==> src/rtl/seq_detect_ctrl.sv <==
// Serial pattern-detect sequencer: shifts a latched word out MSB-first and
// runs an overlapping Mealy match of a latched pattern, counting hits.
//
// Ports:
//   clk        rising-edge clock
//   rst        asynchronous, active-low reset
//   start      request to scan data_in (sampled in IDLE only)
//   data_in    DATA_W-bit word, latched on start acceptance
//   pattern    PAT_W-bit pattern, MSB is the oldest bit
//   busy       high in SHIFT and DONE
//   ser_valid  high while a stream bit is presented
//   ser_bit    current stream bit (MSB of the shift register)
//   match      high in the cycle whose ser_bit completes a match
//   done       one-cycle pulse after the last bit
//   match_cnt  saturating match count for the current/last word
//
// Build option: define SEQ_DETECT_SPAN_EN to keep match history across
// starts so a pattern can straddle consecutive words.
module seq_detect_ctrl #(
  parameter int DATA_W = 16,
  parameter int PAT_W  = 4,
  parameter int CNT_W  = 8
) (
  input  logic              clk,
  input  logic              rst,
  input  logic              start,
  input  logic [DATA_W-1:0] data_in,
  input  logic [PAT_W-1:0]  pattern,
  output logic              busy,
  output logic              ser_valid,
  output logic              ser_bit,
  output logic              match,
  output logic              done,
  output logic [CNT_W-1:0]  match_cnt
);

  localparam int BC_W = $clog2(DATA_W + 1);
  localparam int HV_W = $clog2(PAT_W);

  localparam logic [BC_W-1:0] LAST =
    BC_W'(DATA_W - 1);
  localparam logic [HV_W-1:0] HV_FULL =
    HV_W'(PAT_W - 1);

  typedef enum logic [1:0] {
    S_IDLE  = 2'd0,
    S_SHIFT = 2'd1,
    S_DONE  = 2'd2
  } state_t;

  state_t            state;
  logic [DATA_W-1:0] sreg;
  logic [PAT_W-1:0]  pat;
  logic [PAT_W-2:0]  hist;
  logic [HV_W-1:0]   hvalid;
  logic [BC_W-1:0]   bcnt;
  logic [PAT_W-1:0]  window;

  assign ser_bit = sreg[DATA_W-1];

  // Newest PAT_W bits of the stream, oldest at the MSB.
  assign window = {hist, ser_bit};

  assign match = ser_valid
              && (hvalid == HV_FULL)
              && (window == pat);

  always_ff @(posedge clk or negedge rst) begin
    if (!rst) begin
      state     <= S_IDLE;
      sreg      <= '0;
      pat       <= '0;
      hist      <= '0;
      hvalid    <= '0;
      bcnt      <= '0;
      match_cnt <= '0;
      busy      <= 1'b0;
      ser_valid <= 1'b0;
      done      <= 1'b0;
    end else begin
      case (state)
        S_IDLE: begin
          if (start) begin
            sreg      <= data_in;
            pat       <= pattern;
            match_cnt <= '0;
            bcnt      <= '0;
`ifdef SEQ_DETECT_SPAN_EN
            // History carries over so matches
            // may straddle word boundaries.
            hist      <= hist;
            hvalid    <= hvalid;
`else
            hist      <= '0;
            hvalid    <= '0;
`endif
            state     <= S_SHIFT;
            busy      <= 1'b1;
            ser_valid <= 1'b1;
          end
        end

        S_SHIFT: begin
          sreg <= sreg << 1;
          hist <= window[PAT_W-2:0];
          bcnt <= bcnt + 1'b1;
          if (hvalid != HV_FULL)
            hvalid <= hvalid + 1'b1;
          if (match && (match_cnt != '1))
            match_cnt <= match_cnt + 1'b1;
          if (bcnt == LAST) begin
            state     <= S_DONE;
            ser_valid <= 1'b0;
            done      <= 1'b1;
          end
        end

        S_DONE: begin
          state <= S_IDLE;
          busy  <= 1'b0;
          done  <= 1'b0;
        end

        default: begin
          state     <= S_IDLE;
          busy      <= 1'b0;
          ser_valid <= 1'b0;
          done      <= 1'b0;
        end
      endcase
    end
  end

endmodule

==> config.mk <==
export PLATFORM = asap7
export DESIGN_NAME = seq_detect_ctrl
export DESIGN_NICKNAME = d
export VERILOG_FILES = /design/src/rtl/seq_detect_ctrl.sv
export SDC_FILE = /design/constraint.sdc
export NUM_CORES = 1
export LEC_CHECK = 0
export BUFFER_PORTS_ARGS = -buffer_cell BUFx2_ASAP7_75t_R
export CAP_MARGIN = 20
export CORE_ASPECT_RATIO = 2
export CORE_UTILIZATION = 50
export CORNER = TC
export CTS_CLUSTER_DIAMETER = 5
export DETAILED_ROUTE_END_ITERATION = 10
export GPL_ROUTABILITY_DRIVEN = 1
export PLACE_DENSITY = 0.72
export SLEW_MARGIN = 20
export SYNTH_ARGS = -nofsm -noshare
export SYNTH_HDL_FRONTEND = slang
export SYNTH_SLANG_ARGS = --single-unit
==> constraint.sdc <==
# times in ps, capacitances in fF
create_clock -name clk -period 407 [get_ports clk]
set_clock_uncertainty 15 [all_clocks]
set_input_delay 81.4 -clock clk [delete_from_list [all_inputs] [get_ports clk]]
set_output_delay 81.4 -clock clk [all_outputs]
set_load 0.5 [all_outputs]
==> out/qor.csv, run 1 <==
metric,value,unit
outcome,"finished, final reports clean",
whs_endpoint,sreg[0],
synth_warnings,1,
mostFrequentLayoutCells,"43 x DFFASRHQNx1, 43 x TIEHIx1, 37 x BUFx2, 34 x INVx1, 22 x OR3x1",
hp-class,primary input to flop,
placed_area,39.3,um2
clk_latency,56,ps
reg2reg_slack,107,ps
numCtsBuffers,5,
gp_congestion,0.506,
dp_hpwl,441,um
diodes,0,
setup_viol,0,
ant_nets,0,
syn-cell-area,33.4,um2
drive_gt1_share,26.4,%
required,311,ps
area_delta_synth_final,20.3,%
dr.pass1.iters,3,
synthCells,222,
rsz0062_at_grt,false,
min_path_cells,2,
grt_max_degree,44,
cp_max_fo,15,
nFillCells,362,
synthFlopType,DFFASRHQNx1,
port_buffers,35,
hold_viol_final,0,
r2r_start,state[1],
wirelength,620,um
die_w,7.78,um
tritoncts,built,
htree_levels,2,
vias,2326,
final_cell_area,40.1,um2
critPathKind,flop to output port,
start_util,51.4,%
dr_wl_m4,43,um
endpoint_kind,output port,
ys_ff_latch,43,
max_freq,2730,MHz
cap_violations,0,
grt_pass1_vias,2250,
wl_m2,198,um
report.final.slew_viol_count,0,
cts_root_buf,BUFx4,
route.m3.wl,351,um
clk_path_buf_depth,2,
worstHoldStart,data_in[0],
p_leak,24.5,nW
tns,0,ps
synth_cell_types,31,
drc,0,
io_pins,36,
clk_pin_slew,24,ps
wl_per_cell,1.63,um
r2r_cells,4,
ys_seq_area_share,48.9,%
grt_pass1_wl,1040,um
p_total,0.659,mW
cp-start-kind,flop,
post-cts-setup-buffers,0,
core-area,64.9,um2
drt-initial-drc-count,53,
final.min_clock_period,366,ps
cts_resized,0,
vias_per_cell,6.12,
synth.avg_cell_area,0.150,um2
ir_drop,8.73,mV
gr-usage-all-layers,7.82,%
fp.dieArea,105,um2
cts-hold-fix-buffers,0,
nets,318,
tightest_slew,192,ps
ys_async_sr_fraction,100,%
critPathArrivalTime,270,ps
post-route-period-util,90.0,%
slew_headroom,40.1,%
grt_overflow,0,
r2r-end,sreg[10],
die-height,13.6,um
power_density,16400,nW/um2
cts_sinks,43,
placementRows,42,
through the flow:
stage / hold WS (ps) / setup slack [ps] / instances / util (%)
2_1_floorplan: 40.5 / 137 / 264 / -
3_3_place_gp: 41.9 / 106 / 372 / 60.5
3_5_place_dp: 42.2 / 105 / 372 / 60.5
4_1_cts: 26.2 / 39.2 / 380 / 61.8
5_1_grt: 24.1 / 31.4 / 380 / 61.8
6_report: 27.1 / 40.9 / 380 / 61.8
cells by family after synthesis:
family / synth area share, %
compound gates: 25.0
other cells: 0.131
simple gates: 15.7
xor+xnor: 1.92
flops: 48.9
buf+inv: 8.30
sequential cells by signal (all words and copies together), names as in the netlist:
signal / flops
done: 1
busy: 1
bcnt: 5
state: 2
sreg: 16
pat: 4
match_cnt: 8
ser_valid: 1
hvalid: 2
hist: 3
Yosys cell counts, types with 3 or more instances:
cell type     n  area (um2)
DFFASRHQNx1  43        16.3
OAI21x1       5       0.583
AO21x1       14        1.22
AND3x1        6       0.525
XNOR2x2       4       0.642
NOR2x1        6       0.525
BUFx2        10       0.729
AND5x1        3       0.350
OA211x2      17        1.98
OR3x1        22        1.92
AOI21x1      18        2.10
OAI22x1       4       0.583
OR4x1         5       0.510
OA21x2        3       0.306
AOI211x1      7        1.22
INVx1        34        1.49
worst max path at each step:
stage / start / to / cells after the start
2_1_floorplan: hist[1] / match / 3
6_report: hist[1] / match / 3
3_5_place_dp: sreg[15] / match / 3
4_1_cts: sreg[15] / match / 3
3_3_place_gp: sreg[15] / match / 3
5_1_grt: sreg[15] / match / 3
final cells by class:
class	count	area, um2	share of cell area [%]
Clock buffer	8	0.860	2.14
Inverter	35	1.57	3.92
Timing Repair Buffer	38	2.81	7.01
Tap cell	84	2.45	6.10
Sequential cell	43	16.3	40.6
Multi-Input combinational cell	129	14.2	35.5
Tie cell	43	1.88	4.69
worst max-delay path: stages, from the launching register on:
cell	delay, ps
DFFASRHQNx1	78
XNOR2x2	37
AND5x2	65
BUFx2	31
where the power goes:
part	total, mW	internal [mW]	switching, mW
clock network	0.0771	0.0374	0.0397
logic	0.314	0.166	0.148
registers	0.268	0.206	0.0629
total	0.659	0.409	0.250
metal layers:
layer | vias up | share of wire, % | GRT usage, %
M3 | 100 | 57 | 17.4
M2 | 1323 | 32 | 14.6
M5 | 0 | 4.2 | 3.14
M4 | 23 | 6.9 | 2.87
M6 | 0 | 0 | 0
M1 | 880 | - | -
M7 | - | 0 | 0
Note: power is estimated with default switching activity, not from simulation.
==> inputs of run 2 (changes only) <==
--- a/config.mk
+++ b/config.mk
@@ -5,6 +5,7 @@
 export SDC_FILE = /design/constraint.sdc
 export NUM_CORES = 1
 export LEC_CHECK = 0
+export ABC_AREA = 1
 export BUFFER_PORTS_ARGS = -buffer_cell BUFx2_ASAP7_75t_R
 export CAP_MARGIN = 20
 export CORE_ASPECT_RATIO = 2
==> out/qor.csv, run 2 <==
metric,value,unit,change
cap_violations,0,,unchanged
cp_max_fo,3,,was 15
die_w,7.81,um,was 7.78 um
die-height,13.6,um,about the same
critPathKind,flop to output port,,unchanged
p_leak,26.0,nW,was 24.5 nW
hold_viol_final,0,,unchanged
synth.avg_cell_area,0.138,um2,was 0.150 um2
cts_root_buf,BUFx4,,unchanged
critPathBufInv,1,,unchanged
cts-hold-fix-buffers,0,,unchanged
core-area,65.5,um2,was 64.9 um2
hp-class,primary input to flop,,unchanged
final.min_clock_period,327,ps,was 366 ps
ys_async_sr_fraction,100,%,unchanged
vias_per_cell,5.63,,was 6.12
endpoint_kind,output port,,unchanged
grt_max_degree,44,,unchanged
ir_drop,8.20,mV,was 8.73 mV
wl_m2,189,um,was 198 um
placementRows,42,,unchanged
wl_per_cell,1.51,um,was 1.63 um
mostFrequentLayoutCells,"48 x AO21x1, 44 x INVx1, 43 x DFFASRHQNx1, 43 x TIEHIx1, 35 x BUFx2",,"was 43 x DFFASRHQNx1, 43 x TIEHIx1, 37 x BUFx2, 34 x INVx1, 22 x OR3x1"
power_density,16100,nW/um2,"was 16,400 nW/um2"
synthCells,245,,was 222
area_delta_synth_final,22.0,%,was 20.3%
post-route-period-util,80.4,%,was 90.0%
vias,2297,,"was 2,326"
cp_slowest_cell,DFFASRHQNx1,,unchanged
reg.largest.list,"sreg (16), match_cnt (8), bcnt (5)",,unchanged
dp.cells,400,,was 372
route.m3.wl,352,um,was 351 um
start_util,51.6,%,was 51.4%
synth.top_cells.by_count,"48 x AO21x1, 44 x INVx1, 43 x DFFASRHQNx1, 24 x NAND2x1, 16 x OA21x2",,"was 43 x DFFASRHQNx1, 34 x INVx1, 22 x OR3x1, 18 x AOI21x1, 17 x OA211x2"
dr_wl_m4,46,um,was 43 um
port_buffers,35,,unchanged
yosys.area.top_type,DFFASRHQNx1,,unchanged
nFillCells,389,,was 362
grt_overflow,0,,unchanged
fp.dieArea,106,um2,was 105 um2
cts_resized,0,,unchanged
synthFlopType,DFFASRHQNx1,,unchanged
nets,346,,was 318
setup_viol,0,,unchanged
drive_gt1_share,23.8,%,was 26.4%
grt_pass1_wl,1020,um,was 1040 um
wirelength,618,um,was 620 um
gp_congestion,0.524,,was 0.506
clk_path_buf_depth,2,,unchanged
rsz0062_at_grt,false,,unchanged
max_freq,3060,MHz,was 2730 MHz
largest_register_ffs,16,,unchanged
dp_hpwl,469,um,was 441 um
cp_top_family,flip-flops,,unchanged
worstPathCellList,XNOR2x1 > NAND3x2 > NOR2x2 > BUFx2,,was XNOR2x2 > AND5x2 > BUFx2
stdcell_count,408,,was 380
dr.pass1.iters,4,,was 3
drc,0,,unchanged
numCtsBuffers,5,,unchanged
synth_warnings,1,,unchanged
diodes,0,,unchanged
syn-cell-area,33.8,um2,was 33.4 um2
tritoncts,built,,unchanged
required,311,ps,about the same
ys_ff_latch,43,,unchanged
ant_nets,0,,unchanged
tightest_slew,184,ps,was 192 ps
clk_latency,58,ps,was 56 ps
outcome,"finished, final reports clean",,unchanged
yosysTopAreaCellShare,48.2,%,was 48.9%
clk_pin_slew,25,ps,was 24 ps
htree_levels,2,,unchanged
report.final.slew_viol_count,0,,unchanged
ys_seq_area_share,48.2,%,was 48.9%
post-cts-setup-buffers,0,,unchanged
cts_sinks,43,,unchanged
grt_pass1_vias,2333,,"was 2,250"
final_common_cell,AO21x1,,
synth_most_common_cell,AO21x1,,was DFFASRHQNx1
top_register,sreg,,unchanged
slew_headroom,42.4,%,was 40.1%
gr-usage-all-layers,7.75,%,was 7.82%
cp-start-kind,flop,,unchanged
synth_cell_types,27,,was 31
netlist_top_cells_area,"DFFASRHQNx1 48%, AO21x1 12%, NAND2x1 6.2%, INVx1 5.7%, OA21x2 4.8%",,"was DFFASRHQNx1 49%, AOI21x1 6.3%, OA211x2 5.9%, OR3x1 5.8%, INVx1 4.5%"
io_pins,36,,unchanged
critPathArrivalTime,231,ps,was 270 ps
cp_slowest_stage_delay,78,ps,about the same
drt-initial-drc-count,44,,was 53
tns,0,ps,unchanged
==> run 2: cell families (layout without fill, tap and decap cells) <==
kind of cell	Yosys count	after routing	share of synthesized area [%]
AO/OA/AOI/OAI	84	84	24.3
buffers and inverters	56	93	8.54
AND/OR/NAND/NOR	56	56	16.4
other	1	43	0.129
XOR/XNOR	5	5	2.46
flip-flops	43	43	48.2
==> run 2: metrics by stage <==
step | hold WS, ps | instance area [um2] | worst slack [ps] | util (%) | power (mW)
2_1_floorplan | 41.3 | 35.6 | 153 | - | 0.529
3_3_place_gp | 44.1 | 40.1 | 108 | 61.3 | 0.568
3_5_place_dp | 44.5 | 40.1 | 102 | 61.3 | 0.573
4_1_cts | 25.7 | 41.3 | 78.4 | 63.0 | 0.665
5_1_grt | 23.4 | 41.3 | 70.8 | 63.0 | 0.687
6_report | 26.2 | 41.3 | 79.9 | 63.0 | 0.662
==> run 2: final cells by class <==
class | instances | area [um2] | area share (%)
Multi-Input combinational cell | 145 | 14.6 | 35.3
Tap cell | 84 | 2.45 | 5.94
Timing Repair Buffer | 38 | 2.81 | 6.82
Sequential cell | 43 | 16.3 | 39.5
Clock buffer | 8 | 1.12 | 2.72
Tie cell | 43 | 1.88 | 4.56
Inverter | 47 | 2.11 | 5.12
==> run 2: final timing paths <==
check | startpoint | to | slack, ps | cells past startpoint
min in group asynchronous | rst | busy | 40 | 1
max | hist[1] | match | 80 | 4
max reg2reg | state[1] | match_cnt[2] | 103 | 6
min reg2reg | hist[2] | hist[2] | 43 | 1
max in group asynchronous | rst | sreg[7] | 298 | 1
min | pattern[1] | pat[1] | 26 | 2
==> run 2: report_power, final <==
group | total (mW) | switching (mW) | internal (mW)
Sequential | 0.229 | 0.0360 | 0.193
Combinational | 0.340 | 0.169 | 0.171
Clock | 0.0941 | 0.0411 | 0.0530
Total | 0.662 | 0.246 | 0.416
==> run 2: per-layer routing <==
metal / vias to the layer above / track usage, % / part of all wire, %
M7: - / 0 / 0
M6: 0 / 0 / 0
M3: 103 / 18.2 / 57
M4: 25 / 2.64 / 7.4
M1: 893 / - / -
M5: 0 / 3.23 / 4.9
M2: 1276 / 13.3 / 31
==> inputs of run 3 (changes only) <==
==> constraint.sdc (replaced) <==
# times in ps, capacitances in fF
create_clock -name clk -period 310 [get_ports clk]
set_clock_uncertainty 15 [all_clocks]
set_input_delay 62 -clock clk [delete_from_list [all_inputs] [get_ports clk]]
set_output_delay 62 -clock clk [all_outputs]
set_load 0.5 [all_outputs]
==> out/qor.csv, run 3 (synthesized netlist as in run 2, its figures left out) <==
metric,value,unit,change
outcome,"finished, final reports clean",,unchanged
reg.largest.list,"sreg (16), match_cnt (8), bcnt (5)",,unchanged
hold_viol_final,0,,unchanged
dp_hpwl,451,um,was 469 um
cp_slowest_cell,DFFASRHQNx1,,unchanged
required,233,ps,was 311 ps
dp.cells,401,,was 400
place_ws,23.1,ps,was 102 ps
stdcell_count,410,,was 408
cap_violations,0,,unchanged
core-area,65.5,um2,unchanged
worstPathCellList,XNOR2x1 > NAND3x2 > NOR2x2 > BUFx2,,unchanged
drive_gt1_share,24.2,%,was 23.8%
die-height,13.6,um,unchanged
cp_slowest_stage_delay,74,ps,was 78 ps
vias_per_cell,5.60,,was 5.63
slew_headroom,40.3,%,was 42.4%
drc,0,,unchanged
final.min_clock_period,302,ps,
cp-start-kind,flop,,unchanged
placed_area,40.3,um2,was 40.1 um2
die_w,7.81,um,unchanged
tritoncts,built,,unchanged
grt_overflow,0,,unchanged
largest_register_ffs,16,,unchanged
io_pins,36,,unchanged
tightest_slew,191,ps,was 184 ps
grt_max_degree,44,,unchanged
critPathArrivalTime,225,ps,was 231 ps
dr.pass1.iters,3,,was 4
fp.dieArea,106,um2,unchanged
post-route-period-util,97.4,%,
clk_latency,56,ps,was 58 ps
cp_max_fo,3,,unchanged
cts_resized,0,,unchanged
top_register,sreg,,unchanged
final_common_cell,AO21x1,,unchanged
ant_nets,0,,unchanged
hp-class,primary input to flop,,unchanged
final_cell_area,41.2,um2,was 41.3 um2
placementRows,42,,unchanged
cts_sinks,43,,unchanged
p_leak,26.0,nW,about the same
area_delta_synth_final,21.8,%,was 22.0%
start_util,51.6,%,unchanged
vias,2296,,"was 2,297"
mostFrequentLayoutCells,"48 x AO21x1, 44 x INVx1, 43 x DFFASRHQNx1, 43 x TIEHIx1, 36 x BUFx2",,"was 48 x AO21x1, 44 x INVx1, 43 x DFFASRHQNx1, 43 x TIEHIx1, 35 x BUFx2"
port_buffers,35,,unchanged
htree_levels,2,,unchanged
report.final.slew_viol_count,0,,unchanged
setup_viol,0,,unchanged
gr-usage-all-layers,7.50,%,was 7.75%
cts-hold-fix-buffers,0,,unchanged
post-cts-setup-buffers,0,,unchanged
critPathKind,flop to output port,,unchanged
setup_slack,8.18,ps,was 79.9 ps
cts_root_buf,BUFx4,,unchanged
diodes,0,,unchanged
gp_congestion,0.499,,was 0.524
grt_pass1_wl,1000,um,was 1020 um
wl_per_cell,1.47,um,was 1.51 um
endpoint_kind,output port,,unchanged
max_freq,3310,MHz,
nets,350,,was 346
clk_pin_slew,23,ps,was 25 ps
p_total,0.838,mW,was 0.662 mW
clk_path_buf_depth,2,,unchanged
wirelength,601,um,was 618 um
numCtsBuffers,5,,unchanged
drt-initial-drc-count,71,,was 44
grt_pass1_vias,2274,,"was 2,333"
ir_drop,12.3,mV,was 8.20 mV
power_density,20400,nW/um2,"was 16,100 nW/um2"
==> run 3: worst max-delay path, delay by kind of cell, from the launching register on <==
| kind | cells | cell delay [ps] |
|---|---|---|
| xor+xnor | 1 | 33 |
| buf+inv | 1 | 20 |
| flops | 1 | 74 |
| simple gates | 2 | 41 |
==> run 3: through the flow <==
stage | hold WS [ps] | TNS [ps] | utilization [%]
global placement | 46.2 | 0 | 61.6
floorplan | 25.8 | 0 | -
detailed placement | 46.1 | 0 | 61.6
finish | 8.36 | 0 | 62.9
global route | 6.42 | -0.337 | 62.9
CTS | 7.64 | 0 | 62.5
==> run 3: per-layer routing <==
layer | routed length (um) | track usage (%) | vias up
M3 | 328 | 16.6 | 113
M2 | 194 | 14.3 | 1261
M5 | 26 | 2.96 | 0
M1 | - | - | 898
M4 | 52 | 2.60 | 24
M7 | 0 | 0 | -
M6 | 0 | 0 | 0
==> run 3: where the power goes <==
group,switching [mW],internal [mW]
logic,0.225,0.233
registers,0.0467,0.253
clock network,0.0479,0.0326
==> run 3: worst paths after layout <==
path	start	to	slack (ps)	cells past startpoint
worst max-delay path	hist[1]	match	8	4
worst min-delay path	pattern[3]	pat[3]	8	2
worst max register to register	state[1]	sreg[1]	18	4
worst min register to register	hist[2]	hist[2]	45	1
max in group asynchronous	rst	sreg[1]	216	1
min in group asynchronous	rst	ser_valid	20	1
==> run 3: cell type report <==
| cell class | count | area (um2) |
|---|---|---|
| well taps | 84 | 2.45 |
| inverters | 47 | 2.11 |
| tie cells | 43 | 1.88 |
| fillers | 386 | 24.3 |
| flip-flops and latches | 43 | 16.3 |
| repair buffers | 42 | 3.28 |
| multi-input cells | 145 | 14.6 |
| clock buffers | 6 | 0.583 |
